Note: the PDK is modified. The flow below ran on ASAP7 with modified .lib files, in which the cells' delays, pin capacitances and power were randomly rescaled. The results are therefore not those of the original ASAP7. The other PDK files (.lef, .gds, wire RC) are unchanged.

==> src/rtl/d_ff_pipe_if.sv <==
// Bus bundle for d_ff_pipe: input word/valid/enable and the registered pipeline outputs.
// The flush wire exists only when D_FF_PIPE_FLUSH_EN is defined.
interface d_ff_pipe_if #(
  parameter int WIDTH = 8,
  parameter int DEPTH = 4
);
  localparam int CW = $clog2(DEPTH + 1);

  logic             ce;
  logic [WIDTH-1:0] d_in;
  logic             vld_in;
`ifdef D_FF_PIPE_FLUSH_EN
  logic             flush;
`endif
  logic [WIDTH-1:0] d_out;
  logic             vld_out;
  logic [CW-1:0]    fill_cnt;
  logic             primed;

  modport master (
`ifdef D_FF_PIPE_FLUSH_EN
    output flush,
`endif
    output ce, d_in, vld_in,
    input  d_out, vld_out, fill_cnt, primed
  );

  modport slave (
`ifdef D_FF_PIPE_FLUSH_EN
    input  flush,
`endif
    input  ce, d_in, vld_in,
    output d_out, vld_out, fill_cnt, primed
  );
endinterface

==> src/rtl/d_ff_pipe.sv <==
// WIDTH-bit, DEPTH-stage clock-enabled delay line with per-stage valid bits and occupancy count.
// Optional valid-clearing flush port is compiled in with D_FF_PIPE_FLUSH_EN.
module d_ff_pipe #(
  parameter int               WIDTH   = 8,
  parameter int               DEPTH   = 4,
  parameter logic [WIDTH-1:0] RST_VAL = {WIDTH{1'b0}}
) (
  input  logic       clock,
  input  logic       rst_syn,
  d_ff_pipe_if.slave pipe
);
  localparam int CW = $clog2(DEPTH + 1);

  // Power-up contents match the reset values.
  logic [WIDTH-1:0] stg_q [DEPTH] = '{default: RST_VAL};
  logic [WIDTH-1:0] stg_d [DEPTH];
  logic [DEPTH-1:0] vld_q = {DEPTH{1'b0}};
  logic [DEPTH-1:0] vld_d;
  logic [CW-1:0]    cnt_q = {CW{1'b0}};
  logic [CW-1:0]    cnt_d;
  logic             primed_q = 1'b0;
  logic             primed_d;
  logic [CW:0]      cnt_sum_s;
  logic             flush_s;

`ifdef D_FF_PIPE_FLUSH_EN
  assign flush_s = pipe.flush;
`else
  assign flush_s = 1'b0;
`endif

  // Next-state: flush clears valids only, ce shifts everything, otherwise hold.
  always_comb begin
    stg_d     = stg_q;
    vld_d     = vld_q;
    cnt_d     = cnt_q;
    cnt_sum_s = {1'b0, cnt_q};
    if (flush_s) begin
      vld_d = {DEPTH{1'b0}};
      cnt_d = {CW{1'b0}};
    end else if (pipe.ce) begin
      stg_d[0] = pipe.d_in;
      vld_d[0] = pipe.vld_in;
      for (int k = 1; k < DEPTH; k++) begin
        stg_d[k] = stg_q[k-1];
        vld_d[k] = vld_q[k-1];
      end
      cnt_sum_s = {1'b0, cnt_q} + (CW+1)'(pipe.vld_in) - (CW+1)'(vld_q[DEPTH-1]);
      cnt_d     = cnt_sum_s[CW-1:0];
    end else begin
      cnt_d = cnt_q;
    end
    primed_d = (cnt_d == CW'(DEPTH));
  end

  // State registers with synchronous reset taking priority over flush and enable.
  always_ff @(posedge clock) begin
    if (rst_syn) begin
      for (int k = 0; k < DEPTH; k++) begin
        stg_q[k] <= RST_VAL;
      end
      vld_q    <= {DEPTH{1'b0}};
      cnt_q    <= {CW{1'b0}};
      primed_q <= 1'b0;
    end else begin
      for (int k = 0; k < DEPTH; k++) begin
        stg_q[k] <= stg_d[k];
      end
      vld_q    <= vld_d;
      cnt_q    <= cnt_d;
      primed_q <= primed_d;
    end
  end

  assign pipe.d_out    = stg_q[DEPTH-1];
  assign pipe.vld_out  = vld_q[DEPTH-1];
  assign pipe.fill_cnt = cnt_q;
  assign pipe.primed   = primed_q;
endmodule

==> src/flat_wrapper.sv <==
// flat-port wrapper written by rule: the top's interface ports become plain ports
module d_ff_pipe_flat 
#(
  parameter int               WIDTH   = 8,
  parameter int               DEPTH   = 4,
  parameter logic [WIDTH-1:0] RST_VAL = {WIDTH{1'b0}}
)
  (clock, rst_syn, pipe_ce, pipe_d_in, pipe_vld_in, pipe_d_out, pipe_vld_out, pipe_fill_cnt, pipe_primed);
  d_ff_pipe_if #(.WIDTH(WIDTH), .DEPTH(DEPTH)) pipe_i ();
  input  logic clock;
  input  logic rst_syn;
  input wire logic [$bits(pipe_i.ce)-1:0] pipe_ce;
  input wire logic [$bits(pipe_i.d_in)-1:0] pipe_d_in;
  input wire logic [$bits(pipe_i.vld_in)-1:0] pipe_vld_in;
  output wire logic [$bits(pipe_i.d_out)-1:0] pipe_d_out;
  output wire logic [$bits(pipe_i.vld_out)-1:0] pipe_vld_out;
  output wire logic [$bits(pipe_i.fill_cnt)-1:0] pipe_fill_cnt;
  output wire logic [$bits(pipe_i.primed)-1:0] pipe_primed;
  assign pipe_i.ce = pipe_ce;
  assign pipe_i.d_in = pipe_d_in;
  assign pipe_i.vld_in = pipe_vld_in;
  assign pipe_d_out = pipe_i.d_out;
  assign pipe_vld_out = pipe_i.vld_out;
  assign pipe_fill_cnt = pipe_i.fill_cnt;
  assign pipe_primed = pipe_i.primed;
  d_ff_pipe #(.WIDTH(WIDTH), .DEPTH(DEPTH), .RST_VAL(RST_VAL)) u_core (.clock(clock), .rst_syn(rst_syn), .pipe(pipe_i));
endmodule
==> config.mk <==
export PLATFORM = asap7
export DESIGN_NAME = d_ff_pipe_flat
export DESIGN_NICKNAME = d
export VERILOG_FILES = /design/src/rtl/d_ff_pipe_if.sv /design/src/rtl/d_ff_pipe.sv /design/src/flat_wrapper.sv
export SDC_FILE = /design/constraint.sdc
export NUM_CORES = 1
export LEC_CHECK = 0
export BUFFER_PORTS_ARGS = -buffer_cell BUFx4_ASAP7_75t_R
export CORE_MARGIN = 2.5
export CORE_UTILIZATION = 60
export CORNER = TC
export CTS_CLUSTER_SIZE = 8
export DETAILED_ROUTE_END_ITERATION = 6
export GPL_TIMING_DRIVEN = 0
export PLACE_DENSITY = 0.84
export SLEW_MARGIN = 20
export SYNTH_ARGS = -nofsm -noshare
export SYNTH_HDL_FRONTEND = slang
export SYNTH_SLANG_ARGS = --single-unit
export TC_NLDM_LIB_FILES = /design/modified/asap7sc7p5t_AO_RVT_TT_nldm_211120.lib /design/modified/asap7sc7p5t_INVBUF_RVT_TT_nldm_220122.lib /design/modified/asap7sc7p5t_OA_RVT_TT_nldm_211120.lib /design/modified/asap7sc7p5t_SIMPLE_RVT_TT_nldm_211120.lib /design/modified/asap7sc7p5t_SEQ_RVT_TT_nldm_220123.lib
==> constraint.sdc <==
# times in ps, capacitances in fF
create_clock -name clock -period 410 [get_ports clock]
set_clock_uncertainty 20 [all_clocks]
set_input_delay 82 -clock clock [delete_from_list [all_inputs] [get_ports clock]]
set_output_delay 82 -clock clock [all_outputs]
set_load 1 [all_outputs]
==> asap7_excerpts/config.mk <==
# From asap7/config.mk (excerpt)
# A value set with ?= is a default, which the design's own settings replace.
export DONT_USE_CELLS          = *x1p*_ASAP7* *xp*_ASAP7*
export DONT_USE_CELLS          += SDF* ICG*
export MIN_ROUTING_LAYER       ?= M2
export MIN_CLK_ROUTING_LAYER   ?= M4
export MAX_ROUTING_LAYER       ?= M7
==> asap7_excerpts/tech.lef <==
# From asap7/lef/asap7_tech_1x_201209.lef (excerpt)
LAYER M2
  TYPE ROUTING ;
  DIRECTION HORIZONTAL ;
  WIDTH 0.018 ;
  PITCH 0.045 0.036 ;
END M2
LAYER M3
  TYPE ROUTING ;
  DIRECTION VERTICAL ;
  PITCH 0.036 ;
  WIDTH 0.018 ;
END M3
LAYER M4
  TYPE ROUTING ;
  DIRECTION HORIZONTAL ;
  PITCH 0.048 ;
  WIDTH 0.024 ;
END M4
LAYER M5
  TYPE ROUTING ;
  DIRECTION VERTICAL ;
  PITCH 0.048 ;
  WIDTH 0.024 ;
END M5
LAYER M6
  TYPE ROUTING ;
  DIRECTION HORIZONTAL ;
  PITCH 0.064 ;
  WIDTH 0.032 ;
END M6
LAYER M7
  TYPE ROUTING ;
  DIRECTION VERTICAL ;
  PITCH 0.064 ;
  WIDTH 0.032 ;
  TYPE ROUTING ;
  DIRECTION VERTICAL ;
END M7
# From asap7/lef/asap7sc7p5t_28_R_1x_220121a.lef (excerpt)
SITE asap7sc7p5t
  CLASS CORE ;
  SIZE 0.054 BY 0.270 ;
END asap7sc7p5t
==> asap7_excerpts/setRC.tcl <==
# From asap7/setRC.tcl (excerpt)
# kohm/um and fF/um, for estimates until the routed wires are extracted.
set_layer_rc -layer M2 -resistance 4.62311E-02 -capacitance 1.84542E-01
set_layer_rc -layer M3 -resistance 3.63251E-02 -capacitance 1.53955E-01
set_layer_rc -layer M4 -resistance 2.03083E-02 -capacitance 1.89434E-01
set_layer_rc -layer M5 -resistance 1.93005E-02 -capacitance 1.71593E-01
set_layer_rc -layer M6 -resistance 1.18619E-02 -capacitance 1.76146E-01
set_layer_rc -layer M7 -resistance 1.25311E-02 -capacitance 1.47030E-01
set_wire_rc -signal -resistance 3.23151E-02 -capacitance 1.73323E-01
set_wire_rc -clock -resistance 5.13971E-02 -capacitance 1.44549E-01
==> asap7_excerpts/modified/cells.lib <==
/* modified .lib (not the original values) */
/* An excerpt, not the whole library; the values are the modified ones that the flow read. It holds,
   for a selection of cell families, the type with the most instances after synthesis of the first
   run. It also covers part of the worst setup path after synthesis of the first run. Some of that
   path's arcs have their delay table, with only the index points near the path's slews and loads.
   Of an arc's conditions, only those that set its delay on the path are kept. The other tables are
   samples, cut to their first index points. All files have the units and conditions of the first.
   Everything else is left out. */
/* /design/modified/asap7sc7p5t_AO_RVT_TT_nldm_211120.lib (modified) */
library (asap7sc7p5t_AO_RVT_TT_nldm_211120) {
  delay_model : table_lookup;
  capacitive_load_unit (1,ff);
  leakage_power_unit : "1pW";
  time_unit : "1ps";
  voltage_unit : "1V";
  nom_voltage : 0.7;
  lu_table_template (delay_template_7x7_x1) {
    variable_1 : input_net_transition;
    variable_2 : total_output_net_capacitance;
  }
  cell (AOI211x1_ASAP7_75t_R) {
    area : 0.17496;
    leakage_power () {
      value : 39.5423;
    }
    pin (Y) {
      direction : output;
      function : "(!A1 * !B * !C) + (!A2 * !B * !C)";
      timing () {
        related_pin : "A1";
        timing_sense : negative_unate;
        timing_type : combinational;
        cell_rise (delay_template_7x7_x1) {
          index_1 ("5, 10, 20");
          index_2 ("0.72, 1.44, 2.88");
          values ( \
            "7.97106, 10.4888, 15.4964", \
            "8.75286, 11.2774, 16.294", \
            "10.0532, 12.6084, 17.6306" \
          );
        }
      }
    }
    pin (A1) {
      direction : input;
      capacitance : 0.739217;
      rise_capacitance : 0.732025;
      fall_capacitance : 0.739217;
    }
    pin (A2) {
      direction : input;
      capacitance : 0.814552;
      rise_capacitance : 0.800347;
      fall_capacitance : 0.814552;
    }
    pin (B) {
      direction : input;
      capacitance : 0.792605;
      rise_capacitance : 0.780267;
      fall_capacitance : 0.792605;
    }
    pin (C) {
      direction : input;
      capacitance : 0.867771;
      rise_capacitance : 0.867771;
      fall_capacitance : 0.867159;
    }
  }
}
/* /design/modified/asap7sc7p5t_INVBUF_RVT_TT_nldm_220122.lib (modified) */
library (asap7sc7p5t_INVBUF_RVT_TT_nldm_211120) {
  lu_table_template (delay_template_7x7_x1) {
    variable_1 : input_net_transition;
    variable_2 : total_output_net_capacitance;
  }
  cell (BUFx2_ASAP7_75t_R) {
    area : 0.0729;
    leakage_power () {
      value : 69.5773;
    }
    pin (Y) {
      direction : output;
      function : "A";
      timing () {
        related_pin : "A";
        timing_sense : positive_unate;
        timing_type : combinational;
        cell_rise (delay_template_7x7_x1) {
          index_1 ("5, 10");
          index_2 ("1.44, 2.88");
          values ( \
            "10.7976, 12.9117", \
            "11.9311, 14.0007" \
          );
        }
      }
    }
    pin (A) {
      direction : input;
      capacitance : 0.523593;
      rise_capacitance : 0.523593;
      fall_capacitance : 0.523545;
    }
  }
  cell (INVx1_ASAP7_75t_R) {
    area : 0.04374;
    leakage_power () {
      value : 31.2069;
    }
    pin (Y) {
      direction : output;
      function : "!A";
      timing () {
        related_pin : "A";
        timing_sense : negative_unate;
        timing_type : combinational;
        cell_rise (delay_template_7x7_x1) {
          index_1 ("5, 10, 20");
          index_2 ("0.72, 1.44");
          values ( \
            "7.04529, 10.0381", \
            "8.87335, 11.8482", \
            "11.8251, 15.574" \
          );
        }
      }
    }
    pin (A) {
      direction : input;
      capacitance : 0.619928;
      rise_capacitance : 0.619928;
      fall_capacitance : 0.619647;
    }
  }
}
/* /design/modified/asap7sc7p5t_OA_RVT_TT_nldm_211120.lib (modified) */
library (asap7sc7p5t_OA_RVT_TT_nldm_211120) {
  lu_table_template (delay_template_7x7_x1) {
    variable_1 : input_net_transition;
    variable_2 : total_output_net_capacitance;
  }
  power_lut_template (power_template_7x7_x1) {
    variable_1 : input_transition_time;
    variable_2 : total_output_net_capacitance;
  }
  cell (OA211x2_ASAP7_75t_R) {
    area : 0.11664;
    leakage_power () {
      value : 77.6385;
    }
    pin (Y) {
      direction : output;
      function : "(A1 * B * C) + (A2 * B * C)";
      timing () {
        related_pin : "A1";
        timing_sense : positive_unate;
        timing_type : combinational;
        cell_rise (delay_template_7x7_x1) {
          index_1 ("5, 10");
          index_2 ("1.44, 2.88");
          values ( \
            "23.7048, 27.4773", \
            "24.9744, 28.7516" \
          );
        }
      }
      internal_power () {
        related_pin : "C";
        when : "(!A1 * A2 * B)";
        rise_power (power_template_7x7_x1) {
          index_1 ("5, 10");
          index_2 ("1.44, 2.88");
          values ( \
            "0.239011, 0.246862", \
            "0.236507, 0.244535" \
          );
        }
      }
    }
    pin (A1) {
      direction : input;
      capacitance : 0.507616;
      rise_capacitance : 0.502448;
      fall_capacitance : 0.507616;
    }
    pin (A2) {
      direction : input;
      capacitance : 0.537584;
      rise_capacitance : 0.537317;
      fall_capacitance : 0.537584;
    }
    pin (B) {
      direction : input;
      capacitance : 0.409564;
      rise_capacitance : 0.409564;
      fall_capacitance : 0.403051;
    }
    pin (C) {
      direction : input;
      capacitance : 0.420632;
      rise_capacitance : 0.420632;
      fall_capacitance : 0.41169;
    }
  }
}
/* /design/modified/asap7sc7p5t_SIMPLE_RVT_TT_nldm_211120.lib (modified) */
library (asap7sc7p5t_SIMPLE_RVT_TT_nldm_211120) {
  lu_table_template (delay_template_7x7_x1) {
    variable_1 : input_net_transition;
    variable_2 : total_output_net_capacitance;
  }
  power_lut_template (power_template_7x7_x1) {
    variable_1 : input_transition_time;
    variable_2 : total_output_net_capacitance;
  }
  cell (AND2x2_ASAP7_75t_R) {
    area : 0.08748;
    leakage_power () {
      value : 134.807;
    }
    pin (Y) {
      direction : output;
      function : "(A * B)";
      timing () {
        related_pin : "A";
        timing_sense : positive_unate;
        timing_type : combinational;
        cell_fall (delay_template_7x7_x1) {
          index_1 ("5, 10");
          index_2 ("1.44, 2.88, 5.76");
          values ( \
            "11.1955, 12.9494, 15.9275", \
            "12.166, 13.9741, 16.9093" \
          );
        }
      }
      timing () {
        related_pin : "B";
        timing_sense : positive_unate;
        timing_type : combinational;
        cell_rise (delay_template_7x7_x1) {
          index_1 ("10, 20, 40");
          index_2 ("1.44, 2.88");
          values ( \
            "11.7835, 13.8025", \
            "13.4905, 15.4946", \
            "16.3439, 18.3971" \
          );
        }
        cell_fall (delay_template_7x7_x1) {
          index_1 ("5, 10");
          index_2 ("1.44, 2.88");
          values ( \
            "10.6443, 12.3772", \
            "11.5908, 13.3333" \
          );
        }
      }
    }
    pin (A) {
      direction : input;
      capacitance : 0.381828;
      rise_capacitance : 0.381828;
      fall_capacitance : 0.371381;
    }
    pin (B) {
      direction : input;
      capacitance : 0.415794;
      rise_capacitance : 0.41556;
      fall_capacitance : 0.415794;
    }
  }
  cell (FAx1_ASAP7_75t_R) {
    area : 0.20412;
    leakage_power () {
      value : 103.973;
    }
    pin (CON) {
      direction : output;
      function : "(!A * !B) + (!A * !CI) + (!B * !CI)";
      timing () {
        related_pin : "CI";
        timing_sense : negative_unate;
        timing_type : combinational;
        when : "(!A * B)";
        cell_rise (delay_template_7x7_x1) {
          index_1 ("5, 10");
          index_2 ("0.72, 1.44");
          values ( \
            "16.6763, 21.9229", \
            "18.0651, 23.2898" \
          );
        }
      }
    }
    pin (SN) {
      direction : output;
      function : "(A * B * !CI) + (A * !B * CI) + (!A * B * CI) + (!A * !B * !CI)";
    }
    pin (A) {
      direction : input;
      capacitance : 1.99139;
      rise_capacitance : 1.98739;
      fall_capacitance : 1.99139;
    }
    pin (B) {
      direction : input;
      capacitance : 2.17641;
      rise_capacitance : 2.17549;
      fall_capacitance : 2.17641;
    }
    pin (CI) {
      direction : input;
      capacitance : 1.62896;
      rise_capacitance : 1.62661;
      fall_capacitance : 1.62896;
    }
  }
  cell (NAND2x1_ASAP7_75t_R) {
    area : 0.08748;
    leakage_power () {
      value : 69.339;
    }
    pin (Y) {
      direction : output;
      function : "(!A) + (!B)";
      timing () {
        related_pin : "A";
        timing_sense : negative_unate;
        timing_type : combinational;
        cell_rise (delay_template_7x7_x1) {
          index_1 ("5, 10");
          index_2 ("0.72, 1.44, 2.88");
          values ( \
            "7.57528, 9.73915, 13.9596", \
            "8.82752, 11.0624, 15.2688" \
          );
        }
      }
      internal_power () {
        related_pin : "B";
        rise_power (power_template_7x7_x1) {
          index_1 ("5, 10");
          index_2 ("0.72, 1.44, 2.88");
          values ( \
            "0.182261, 0.189512, 0.195384", \
            "0.175091, 0.180771, 0.187342" \
          );
        }
      }
    }
    pin (A) {
      direction : input;
      capacitance : 0.950576;
      rise_capacitance : 0.950576;
      fall_capacitance : 0.915812;
    }
    pin (B) {
      direction : input;
      capacitance : 0.950718;
      rise_capacitance : 0.949289;
      fall_capacitance : 0.950718;
    }
  }
  cell (XNOR2x1_ASAP7_75t_R) {
    area : 0.17496;
    leakage_power () {
      value : 195.172;
    }
    pin (Y) {
      direction : output;
      function : "(A * B) + (!A * !B)";
      timing () {
        related_pin : "B";
        timing_sense : positive_unate;
        timing_type : combinational;
        when : "A";
        cell_rise (delay_template_7x7_x1) {
          index_1 ("40, 80");
          index_2 ("0.72, 1.44");
          values ( \
            "21.2493, 22.9434", \
            "25.8151, 27.5714" \
          );
        }
      }
    }
    pin (A) {
      direction : input;
      capacitance : 1.32202;
      rise_capacitance : 1.29313;
      fall_capacitance : 1.32202;
    }
    pin (B) {
      direction : input;
      capacitance : 1.31922;
      rise_capacitance : 1.30973;
      fall_capacitance : 1.31922;
    }
  }
  cell (XNOR2x2_ASAP7_75t_R) {
    area : 0.16038;
    pin (Y) {
      direction : output;
      function : "(A * B) + (!A * !B)";
      timing () {
        related_pin : "B";
        timing_sense : negative_unate;
        timing_type : combinational;
        when : "!A";
        cell_fall (delay_template_7x7_x1) {
          index_1 ("5, 10, 20");
          index_2 ("1.44, 2.88");
          values ( \
            "27.3036, 30.227", \
            "28.4905, 31.3869", \
            "30.5906, 33.5064" \
          );
        }
      }
    }
    pin (A) {
      direction : input;
      capacitance : 0.84621;
      rise_capacitance : 0.842502;
      fall_capacitance : 0.84621;
    }
    pin (B) {
      direction : input;
      capacitance : 0.818103;
      rise_capacitance : 0.818103;
      fall_capacitance : 0.72712;
    }
  }
}
/* /design/modified/asap7sc7p5t_SEQ_RVT_TT_nldm_220123.lib (modified) */
library (asap7sc7p5t_SEQ_RVT_TT_nldm_220123) {
  lu_table_template (delay_template_7x7) {
    variable_1 : input_net_transition;
    variable_2 : total_output_net_capacitance;
  }
  power_lut_template (passive_power_template_7x1) {
    variable_1 : input_transition_time;
  }
  cell (DFFHQNx1_ASAP7_75t_R) {
    area : 0.2916;
    leakage_power () {
      value : 186.087;
    }
    pin (QN) {
      direction : output;
      function : "IQN";
      timing () {
        related_pin : "CLK";
        timing_sense : non_unate;
        timing_type : rising_edge;
        cell_rise (delay_template_7x7) {
          index_1 ("5, 10");
          index_2 ("0.72, 1.44");
          values ( \
            "26.2559, 28.9848", \
            "27.2223, 29.9542" \
          );
        }
      }
    }
    pin (CLK) {
      direction : input;
      capacitance : 0.50322;
      rise_capacitance : 0.502935;
      fall_capacitance : 0.50322;
      internal_power () {
        when : "(!D * !QN)";
        fall_power (passive_power_template_7x1) {
          index_1 ("5, 10");
          values ( \
            "0.969785, 0.963984" \
          );
        }
      }
    }
    pin (D) {
      direction : input;
      capacitance : 0.592351;
      rise_capacitance : 0.592351;
      fall_capacitance : 0.589048;
    }
    ff (IQN,IQNN) {
      clocked_on : "CLK";
      next_state : "!D";
    }
  }
}
The following results are with the modified .lib, not the original.
# --- The excerpt's cells in the synthesized netlist of the first run ---
synth_cells_by_type:
  columns: ["cell_type", "n", "total_area_um2"]
  rows:
  - ["DFFHQNx1", 40, 11.664]
  - ["NAND2x1", 37, 3.237]
  - ["OA211x2", 36, 4.199]
  - ["INVx1", 22, 0.962]
  - ["BUFx2", 14, 1.021]
  - ["AND2x2", 4, 0.350]
  - ["XNOR2x1", 2, 0.350]
  - ["XNOR2x2", 2, 0.321]
  - ["FAx1", 1, 0.204]
  - ["AOI211x1", 1, 0.175]
  - ["types not in the excerpt (10)", 14, 1.545]
  - ["all cells", 173, 24.028]

# --- Slew, load and delay along the worst setup path after synthesis of the first run ---
# Ideal clock, no wire load.
synth_launch:
  path_type: "input-to-reg"
  port_arrival_ps: 82.0
synth_arcs:
  columns: ["cell_type", "arc", "edge_in_out", "in_slew_ps", "fanout", "output_load_fF", "arc_delay_ps"]
  rows:
  - ["AND2x2", "A->Y", "fall->fall", 0.0, 1, 1.63, 10.4]
  - ["FAx1", "CI->CON", "fall->rise", 5.9, 1, 1.31, 21.2]
  - ["XNOR2x1", "B->Y", "rise->rise", 40.3, 1, 0.42, 20.6]
  - ["AND2x2", "B->Y", "rise->rise", 13.3, 1, 0.82, 11.5]
  - ["XNOR2x2", "B->Y", "rise->fall", 5.2, 2, 0.84, 26.1]
  - ["AND2x2", "B->Y", "fall->fall", 8.0, 1, 0.59, 10.2]
synth_path_end:
  arrival_time_ps: 182.0
  required_ps: 387.5
  path_slack_ps: 205.4

The following results are with the modified .lib, not the original.
==> out/results.ini, run 1 <==
[routing]
wl_m4_um = 35
post-route-drc-count = 0
routed_via_density = 5.884
drtIter0Drc = 36
dr.pass1.iters = 6
vias = 1465
routedWlPerCell_um = 1.478
ant_nets = 0
wl_um = 368
wl_m2_um = 152
m3_length_um = 169

[sta]
rsz0062_at_grt = no
tns_ps = 0
post-route-period-util_pct = 51.15
setup_violations = 0
slew_headroom_pct = 87.13
fin_crit_ps = 209.7
hold_viol = 0
worstMarginPinSlew_ps = 41.19
finalMaxSlewViolations = 0
fmax_ghz = 4.768

[power_and_ir_drop]
pwr-share-clk_pct = 18.5
p_per_area_nw_per_um2 = 11320
combPwrFrac_pct = 14.4
switching_share_pct = 19.08
p_sw_mw = 0.06134
sequentialPowerShare_pct = 67.1
leakagePower_nw = 15.69
p_int_mw = 0.2601
vdd_drop_max_mv = 3.220

[hold_path]
worstHoldPathType = reg -> reg
min_to = u_core.pipe.fill_cnt[1]$_SDFF_PP0_
min_from = u_core.pipe.fill_cnt[1]$_SDFF_PP0_
holdPathStages = 1

[logic_synthesis]
yosysUniqueCellTypes = 20
synth_comb_area_leader = compound AO/OA/AOI/OAI gates
synth_top_area_share_pct = 48.54
yosys_warnings = 1
ys_ff_latch = 40
syn-cell-area_sq_um = 24.03
synth_cells = 173
synth.avg_cell_area_sq_um = 0.1389
synth_xor_area_share_pct = 3.519
yosysSeqAreaShare_pct = 48.54
synth_top_area_cell = DFFHQNx1
synthAdderAreaFrac_pct = 0.8495
syn-num-nets = 186
synth.area.top_cells = DFFHQNx1 (49%), OA211x2 (17%), NAND2x1 (13%), BUFx2 (4.2%), INVx1 (4.0%)
synth_simple_gate_area_share_pct = 15.72
synth-compound-area-share_pct = 19.60

[place]
placed_cell_area_sq_um = 27.76
portBuffers = 24
gp_congestion = 0.4698
hpwl_um = 295.2

[clock_network]
cts_tree = built
ctsLongestPathBuffers = 2
post-cts-setup-buffers = 0
cts_hold_buf = 0
ctsResizeCount = 0
clk_latency_ps = 33
cts_sinks = 40
cts.reportedPaths.clkPinSlew_ps = 24
root_buffer = BUFx2
cts_buffers = 5
ctsHtreeMaxLevel = 2

[floorplan]
die_area_sq_um = 128.3
pin_count = 25
start_util_pct = 64.58
fp.dieW_um = 11.33
core_area_sq_um = 37.21
die_y_um = 11.33
num_rows = 22

[final_layout]
synthToLayoutAreaGrowth_pct = 18.14
finalNetCount = 217
layout-drive-gt1-share_pct = 47.80
diodes = 0
postLayoutCellArea_sq_um = 28.39
fillers = 184

[critical_path]
reg2reg_slack_ps = 216
crit_path_end_kind = output port
critical_path.max_fanout = 3
rr_endpoint = u_core.pipe.primed$_SDFF_PP0_
r2r-start = u_core.pipe.fill_cnt[0]$_SDFF_PP0_
critPathKind = reg -> out
crit_arrival_ps = 108
ff2ff_path_depth = 7
start_kind = flip-flop
cp.required_ps = 308

[global_route]
grt_usage_pct = 3.809
gr-total-overflow = 0
grt_pass1_wl_um = 625
grt_max_degree = 13
grt_pass1_vias = 1358

[flow_run]
drv_cap = 0

[status]
status = finished, final reports clean

==> registers in the layout, summed over array words and instances, names as in the netlist <==
name                  flops
u_core.stg_q             24
u_core.pipe.d_out         8
u_core.vld_q              4
u_core.pipe.fill_cnt      3
u_core.pipe.primed        1
==> power groups by stage <==
stage / Sequential [mW] / Combinational (mW) / Clock (mW)
2_1_floorplan: 0.223 / 0.0349 / 0
3_3_place_gp: 0.223 / 0.0458 / 0
3_5_place_dp: 0.223 / 0.0466 / 0
4_1_cts: 0.216 / 0.0468 / 0.0603
5_1_grt: 0.216 / 0.0488 / 0.0635
6_report: 0.216 / 0.0462 / 0.0596
==> how the worst max path moves through the flow <==
stage / from / endpoint / slack (ps)
CTS: u_core.vld_q[3]$_SDFFE_PP0P_ / pipe_vld_out / 199
global route: u_core.vld_q[3]$_SDFFE_PP0P_ / pipe_vld_out / 195
finish: u_core.vld_q[3]$_SDFFE_PP0P_ / pipe_vld_out / 200
global placement: pipe_vld_in / u_core.pipe.fill_cnt[2]$_SDFF_PP0_ / 186
detailed placement: pipe_vld_in / u_core.pipe.primed$_SDFF_PP0_ / 185
floorplan: pipe_vld_in / u_core.pipe.fill_cnt[2]$_SDFF_PP0_ / 205
==> worst max-delay path, cell delays in order (launching register included) <==
cell and delay [ps]:
DFFHQNx1 37, INVx1 20, BUFx4 18
==> cell type report <==
| cell class | instances | area (sq um) | area share [%] |
|---|---|---|---|
| repair buffers | 24 | 2.449 | 8.629 |
| clock inverters | 2 | 0.1458 | 0.5136 |
| inverters | 24 | 1.079 | 3.801 |
| clock buffers | 6 | 0.4811 | 1.695 |
| flip-flops and latches | 40 | 11.66 | 41.09 |
| multi-input cells | 89 | 9.535 | 33.59 |
| plain buffers | 20 | 1.750 | 6.163 |
| well taps | 44 | 1.283 | 4.520 |
==> cells by family after synthesis <==
| logic type | Yosys count |
|---|---|
| AOI/OAI and AO/OA | 40 |
| xor gates and xnor gates | 5 |
| adders and majority gates | 1 |
| buffers and inverters | 44 |
| DFF | 40 |
| and+or+nand+nor | 43 |
==> metrics by stage <==
stage	setup WS (ps)	hold slack [ps]	utilization, %	cells	power [mW]
floorplan	205.4	22.43	-	173	0.2578
global placement	186.3	24.19	74.61	241	0.2690
detailed placement	184.6	25.58	74.61	241	0.2701
CTS	199.0	24.74	76.29	249	0.3228
global route	194.5	26.84	76.29	249	0.3282
finish	200.3	24.63	76.29	249	0.3214
==> routing by layer <==
| layer | part of all wire [%] | GRT usage (%) |
|---|---|---|
| M2 | 41 | 8.354 |
| M3 | 46 | 6.904 |
| M4 | 9.5 | 2.267 |
| M5 | 3.0 | 1.109 |
| M6 | 0 | 0 |
| M7 | 0 | 0 |
==> placed cells by master (no fill, tap or decap), types with 2 or more instances in the layout <==
cell / instances
AND2x2: 4
BUFx2: 19
BUFx4: 24
BUFx4f: 4
BUFx6f: 2
DFFHQNx1: 40
INVx1: 22
INVx2: 2
INVx3: 2
NAND2x1: 37
OA211x2: 36
XNOR2x1: 2
XNOR2x2: 2
==> Yosys cell counts <==
cell type,count
AOI211x1,1
FAx1,1
BUFx3,1
XNOR2x1,2
AND3x1,1
BUFx6f,2
DFFHQNx1,40
AND3x2,1
XNOR2x2,2
OA211x2,36
NAND2x1,37
AND2x2,4
INVx2,2
OA21x2,1
BUFx2,14
AOI21x1,1
AO32x1,1
BUFx4f,3
INVx1,22
XOR2x1,1
Power figures use the tool's default switching activity.
==> inputs of run 2 (changes only) <==
ABC_AREA = 1   (was default)
CORE_UTILIZATION = 57   (was 60)
PLACE_DENSITY = 0.8   (was 0.84)
clock period = 200 ps   (was 410 ps; I/O delays follow)
The following results are with the modified .lib, not the original.
==> run 2 against run 1 <==
Sequential cell count stayed put. Cell area is 1.5% higher. Combinational power is 110% higher. Clock power is 110% higher. Final cell count is 1.2% higher. Clock-buffer cell count is 1 higher. Setup slack worse by 200 ps. Critical path type is now reg -> reg. Largest cell class unchanged. Largest power group unchanged.
==> out/results.ini, run 2 <==
[routing]
dr.pass1.iters = 2  ; -4
m3_length_um = 172  ; +1.8%
ant_nets = 0  ; unchanged
wl_um = 366  ; -0.54%
wl_m4_um = 45  ; +29%
routedWlPerCell_um = 1.452  ; -1.7%
drtIter0Drc = 8  ; -78%
post-route-drc-count = 0  ; unchanged
vias = 1454  ; -0.75%
wl_m2_um = 138  ; -9.2%
routed_via_density = 5.770  ; -1.9%

[clock_network]
root_buffer = BUFx2
cts_buffers = 5  ; unchanged
ctsHtreeMaxLevel = 2  ; unchanged
cts_tree = built
clk_latency_ps = 33  ; about the same
cts_sinks = 40  ; unchanged
cts.reportedPaths.clkPinSlew_ps = 24  ; about the same
cts_hold_buf = 0  ; unchanged
ctsLongestPathBuffers = 2  ; unchanged

[final_layout]
largest_reg_flops = 24  ; unchanged
final_common_cell = DFFHQNx1
layout-drive-gt1-share_pct = 35.92  ; -12 points
top_register = u_core.stg_q
postLayoutCellArea_sq_um = 28.82  ; +1.5%
layout_common_cells = DFFHQNx1 (40), AO21x1 (31), AOI21x1 (30), BUFx4 (24), BUFx2 (21)
finalNetCount = 218  ; +0.46%
synthToLayoutAreaGrowth_pct = 20.04
diodes = 0  ; unchanged
post-route-util_pct = 72.23  ; -4.1 points

[hold_path]
worstHoldPathType = reg -> reg
min_from = u_core.vld_q[1]$_SDFFE_PP0P_
holdPathStages = 1  ; unchanged
min_to = u_core.vld_q[1]$_SDFFE_PP0P_

[logic_synthesis]
yosys_warnings = 1  ; unchanged
yosysUniqueCellTypes = 19  ; -5.0%
ys_top_cells_by_count = DFFHQNx1 (40), AO21x1 (31), AOI21x1 (30), BUFx2 (16), INVx1 (14)
synth-main-ff-cell = DFFHQNx1
synth_top_area_share_pct = 48.57  ; about the same
ys_ff_latch = 40  ; unchanged
syn-cell-area_sq_um = 24.01  ; about the same
synth.area.top_cells = DFFHQNx1 (49%), AOI21x1 (15%), AO21x1 (11%), BUFx2 (4.9%), NAND2x1 (4.0%)
synth.avg_cell_area_sq_um = 0.1413  ; +1.7%
yosysSeqAreaShare_pct = 48.57  ; about the same
async_flop_share_pct = 0  ; unchanged
synth_top_area_cell = DFFHQNx1
synth_cells = 170  ; -1.7%
yosysMostFrequentCell = DFFHQNx1
syn-num-nets = 183  ; -1.6%

[place]
portBuffers = 24  ; unchanged
post-place-ws_ps = -0.1825  ; -184.7 ps
gp_congestion = 0.4873  ; +3.7%
placed_cell_area_sq_um = 27.80  ; +0.16%
hpwl_um = 297.9  ; +0.91%

[critical_path]
r2r-start = u_core.vld_q[3]$_SDFFE_PP0P_
critPathKind = reg -> reg
ff2ff_path_depth = 9  ; +2
cp.required_ps = 205  ; -103 ps
crit_path_end_kind = flip-flop
start_kind = flip-flop
crit_arrival_ps = 202  ; +94 ps
crit_slowest_cell = DFFHQNx1
max_stage_delay_ps = 36  ; about the same
rr_endpoint = u_core.pipe.primed$_SDFF_PP0_
critPathTopFamily = simple AND/OR/NAND/NOR gates
reg2reg_slack_ps = 4  ; -212 ps
crit_chain = XOR2x2, AND2x2, FAx1, INVx1, NAND2x1, AO21x1, AND3x1, BUFx6f, AND2x4
cp_num_buf_inv = 2  ; unchanged
critical_path.max_fanout = 3  ; unchanged

[floorplan]
core_area_sq_um = 39.91  ; +7.2%
fp.dieW_um = 11.49  ; +1.4%
num_rows = 23  ; +4.5%
pin_count = 25  ; unchanged
start_util_pct = 60.18  ; -4.4 points
die_y_um = 11.49  ; +1.4%
die_area_sq_um = 132.0  ; +2.9%

[global_route]
gr-total-overflow = 0  ; unchanged
grt_max_degree = 13  ; unchanged
grt_pass1_wl_um = 632  ; +1.1%
grt_usage_pct = 3.569  ; -0.24 points
grt_pass1_vias = 1466  ; +8.0%

[sta]
finalMaxSlewViolations = 0  ; unchanged
hold_slack_ps = 6.909  ; -17.72 ps
rsz0062_at_grt = no
fmax_ghz = 5.093
post-route-period-util_pct = 98.17
hold_viol = 0  ; unchanged
fin_crit_ps = 196.3
slew_headroom_pct = 87.59  ; +0.46 points
worstMarginPinSlew_ps = 39.73  ; -1.466 ps
setup_violations = 0  ; unchanged
worst_slack_ps = 3.670  ; -196.6 ps

[power_and_ir_drop]
vdd_drop_max_mv = 7.307  ; +130%
power.total_mw = 0.6676  ; +110%
p_per_area_nw_per_um2 = 23160  ; +100%
leakagePower_nw = 15.20  ; -3.1%

[status]
status = finished, final reports clean

[flow_run]
drv_cap = 0  ; unchanged

==> run 2: cell types whose count changed after synthesis, moves of 2 or more <==
cell,change
BUFx4f,-3
INVx1,-8
NOR2x1,+2
OA211x2,-28
NAND2x1,-26
AOI21x1,+29
BUFx2,+2
AO21x1,+31
BUFx6f,+3
XNOR2x1,-2
==> run 2: repair_timing <==
action | 4_1_cts | 5_1_grt
setup endpoints to repair | 1 | 1
pin swaps | 4 | 2
setup buffers | 4 | 0
resized for setup | 0 | 0
==> run 2: worst max path at each step <==
| stage | slack [ps] | end | from | depth (start not counted) |
|---|---|---|---|---|
| global route | 0.2 | u_core.pipe.primed$_SDFF_PP0_ | u_core.vld_q[3]$_SDFFE_PP0P_ | 9 |
| detailed placement | -0.2 | u_core.pipe.primed$_SDFF_PP0_ | u_core.pipe.fill_cnt[0]$_SDFF_PP0_ | 9 |
| CTS | 0.1 | u_core.pipe.primed$_SDFF_PP0_ | u_core.vld_q[3]$_SDFFE_PP0P_ | 9 |
| floorplan | 7 | u_core.pipe.primed$_SDFF_PP0_ | u_core.pipe.fill_cnt[0]$_SDFF_PP0_ | 9 |
| finish | 4 | u_core.pipe.primed$_SDFF_PP0_ | u_core.vld_q[3]$_SDFFE_PP0P_ | 9 |
| global placement | 2 | u_core.pipe.primed$_SDFF_PP0_ | u_core.pipe.fill_cnt[0]$_SDFF_PP0_ | 9 |
==> run 2: final cells by class <==
cell class,instances,area [sq um]
well taps,46,1.341
fillers,231,11.08
clock buffers,7,0.5978
clock inverters,1,0.07290
flip-flops and latches,40,11.66
plain buffers,21,1.895
multi-input cells,92,9.637
inverters,17,0.8165
repair buffers,28,2.799
==> run 2: cells by family after synthesis <==
| family | Yosys count | synth area share [%] |
|---|---|---|
| xor+xnor | 2 | 1.336 |
| flops | 40 | 48.57 |
| compound gates | 70 | 30.48 |
| fa+ha+maj | 1 | 0.8500 |
| buf+inv | 38 | 11.29 |
| simple gates | 19 | 7.468 |
==> run 2: per-layer routing <==
| layer | vias to the layer above | part of all wire, % | track usage (%) |
|---|---|---|---|
| M7 | - | 0 | 0 |
| M6 | 0 | 0 | 0 |
| M5 | 0 | 2.5 | 1.068 |
| M4 | 11 | 12 | 2.990 |
| M3 | 47 | 47 | 6.950 |
| M2 | 776 | 38 | 6.518 |
| M1 | 620 | - | - |
==> run 2: through the flow <==
step / instances / TNS, ps
5_1_grt: 252 / 0
6_report: 252 / 0
3_5_place_dp: 240 / -0.1825
2_1_floorplan: 170 / 0
3_3_place_gp: 240 / 0
4_1_cts: 252 / 0
==> run 2: where the power goes <==
part	switching, mW	internal (mW)	total [mW]	leakage [nW]
clock network	0.0781	0.0499	0.128	0.360
logic	0.0394	0.0585	0.0979	7.51
registers	0.0115	0.430	0.442	7.32
total	0.129	0.539	0.668	15.2
==> inputs of run 3 (changes only) <==
RECOVER_POWER = 100   (was default)
The following results are with the modified .lib, not the original.
==> run 3 against run 2 <==
First-iteration DRC count did not move. Via count fell by 0.55%. Final cell count did not move. Utilization fell by 0.88 points. Sequential share of layout area rose by 0.50 points. Clock power barely moved. Global-route usage did not move. Sequential power barely moved. Clock-buffer cell count did not move. Critical path depth did not move. Combinational power fell by 3.0%. Critical path type unchanged. Largest power group unchanged. Highest routed layer unchanged.
==> out/results.ini, run 3 (same netlist as run 2, synthesis figures left out) <==
[final_layout]
multi_input_area_sq_um = 9.637  ; unchanged
largest_reg_flops = 24  ; unchanged
diodes = 0  ; unchanged
regArea_sq_um = 11.66  ; unchanged
synthToLayoutAreaGrowth_pct = 18.58
fillers = 235  ; +1.7%
top_register = u_core.stg_q
layout_common_cells = DFFHQNx1 (40), AO21x1 (31), AOI21x1 (30), BUFx2 (27), BUFx4 (24)
layout-drive-gt1-share_pct = 34.95  ; -0.97 points
finalNetCount = 218  ; unchanged
final_common_cell = DFFHQNx1

[critical_path]
crit_path_start = u_core.vld_q[3]$_SDFFE_PP0P_
critPathTopFamily = simple AND/OR/NAND/NOR gates
max_stage_delay_ps = 36  ; about the same
crit_slowest_cell = DFFHQNx1
critPathKind = reg -> reg
crit_path_end_kind = flip-flop
critical_path.max_fanout = 3  ; unchanged
crit_arrival_ps = 201  ; about the same
crit_chain = XOR2x2, AND2x2, FAx1, INVx1, NAND2x1, AO21x1, AND3x1, BUFx6f, AND2x4
cp_num_buf_inv = 2  ; unchanged
cp.required_ps = 205  ; about the same
start_kind = flip-flop
r2r-start = u_core.vld_q[3]$_SDFFE_PP0P_

[floorplan]
start_util_pct = 60.18  ; unchanged
die_y_um = 11.49  ; unchanged
core_area_sq_um = 39.91  ; unchanged
fp.dieW_um = 11.49  ; unchanged
die_area_sq_um = 132.0  ; unchanged
pin_count = 25  ; unchanged
num_rows = 23  ; unchanged

[global_route]
grt_usage_pct = 3.569  ; unchanged
grt_pass1_wl_um = 632  ; unchanged
gr-total-overflow = 0  ; unchanged
grt_max_degree = 13  ; unchanged
grt_pass1_vias = 1466  ; unchanged

[clock_network]
root_buffer = BUFx2
cts_tree = built
ctsLongestPathBuffers = 2  ; unchanged
cts.reportedPaths.clkPinSlew_ps = 24  ; about the same
ctsHtreeMaxLevel = 2  ; unchanged
cts_buffers = 5  ; unchanged
cts_sinks = 40  ; unchanged
clk_latency_ps = 33  ; about the same

[sta]
worstMarginPinSlew_ps = 39.72  ; -0.006744 ps
hold_viol = 0  ; unchanged
slew_headroom_pct = 87.59  ; about the same
finalMaxSlewViolations = 0  ; unchanged
rsz0062_at_grt = no
setup_violations = 0  ; unchanged
post-route-period-util_pct = 98.00  ; -0.17 points
fmax_ghz = 5.102  ; +0.17%
tns_ps = 0  ; unchanged
worst_slack_ps = 4.007  ; +0.3368 ps
fin_crit_ps = 196.0  ; -0.3368 ps

[hold_path]
min_from = u_core.stg_q[15]$_SDFFE_PP0P_
worstHoldPathType = reg -> reg

[routing]
drtIter0Drc = 8  ; unchanged
routedWlPerCell_um = 1.444  ; -0.55%
wl_um = 364  ; -0.55%
post-route-drc-count = 0  ; unchanged
ant_nets = 0  ; unchanged
vias = 1446  ; -0.55%
dr.pass1.iters = 2  ; unchanged
routed_via_density = 5.738  ; -0.55%

[power_and_ir_drop]
vdd_drop_max_mv = 7.375  ; +0.92%
leakagePower_nw = 14.83  ; -2.4%
p_per_area_nw_per_um2 = 23340  ; +0.76%

[flow_run]
drv_cap = 0  ; unchanged

[place]
post-place-ws_ps = -0.1825  ; unchanged
hpwl_um = 297.9  ; unchanged
portBuffers = 24  ; unchanged
gp_congestion = 0.4873  ; unchanged

[status]
status = finished, final reports clean

run 3: changes by cell type in the layout (fill, tap and decap cells not counted):
cell,previous run,this run
BUFx3,4,2
BUFx6f,5,1
INVx2,2,0
BUFx2,21,27
INVx1,14,16
run 3: final cells by class:
type | instances | share of cell area, %
Timing Repair Buffer | 28 | 9.729
Tap cell | 46 | 4.711
Sequential cell | 40 | 40.96
Clock inverter | 1 | 0.2560
Multi-Input combinational cell | 92 | 33.85
Clock buffer | 7 | 2.099
Buffer | 21 | 5.632
Inverter | 17 | 2.765
run 3: worst paths after layout:
path | end | slack [ps] | cells past startpoint
setup / recovery | u_core.pipe.primed$_SDFF_PP0_ | 4 | 9
hold / removal | u_core.stg_q[15]$_SDFFE_PP0P_ | 7 | 1
setup reg to reg | u_core.pipe.primed$_SDFF_PP0_ | 4 | 9
hold reg to reg | u_core.stg_q[15]$_SDFFE_PP0P_ | 7 | 1
run 3: stage by stage:
stage / utilization [%] / total power [mW] / instances / hold slack, ps / area, sq um
floorplan: - / 0.5279 / 170 / 6.320 / 24.01
global placement: 69.67 / 0.5500 / 240 / 6.909 / 27.80
detailed placement: 69.67 / 0.5519 / 240 / 7.244 / 27.80
CTS: 72.23 / 0.6695 / 252 / 6.852 / 28.82
global route: 71.36 / 0.6786 / 252 / 6.962 / 28.47
finish: 71.36 / 0.6646 / 252 / 6.851 / 28.47
run 3: power by group:
part	switching, mW	internal, mW	total, mW
logic	0.0389	0.0561	0.0950
clock network	0.0782	0.0499	0.128
registers	0.0113	0.430	0.441
total	0.128	0.536	0.665
run 3: layer usage:
layer	global-route usage (%)	vias to the layer above	wire [um]
M7	0	-	0
M6	0	0	0
M5	1.068	0	9
M4	2.990	13	46
M3	6.950	52	171
M2	6.518	761	137
M1	-	620	-
run 3: timing repair:
item,CTS,global route
hold endpoints to repair,0,0
hold buffers,0,0
pin swaps,4,2
setup endpoints to repair,1,1
setup buffers,4,0
gates resized for setup,0,0
gates cloned,0,0
run 3: worst reg2reg max path: cells and delay by family, from the launching register on:
kind,cells,stage delay (ps)
AO/OA/AOI/OAI,1,12
XOR/XNOR,1,24
buffers and inverters,2,26
adder cells (fa/ha/maj),1,21
AND/OR/NAND/NOR,4,49
flip-flops,1,36
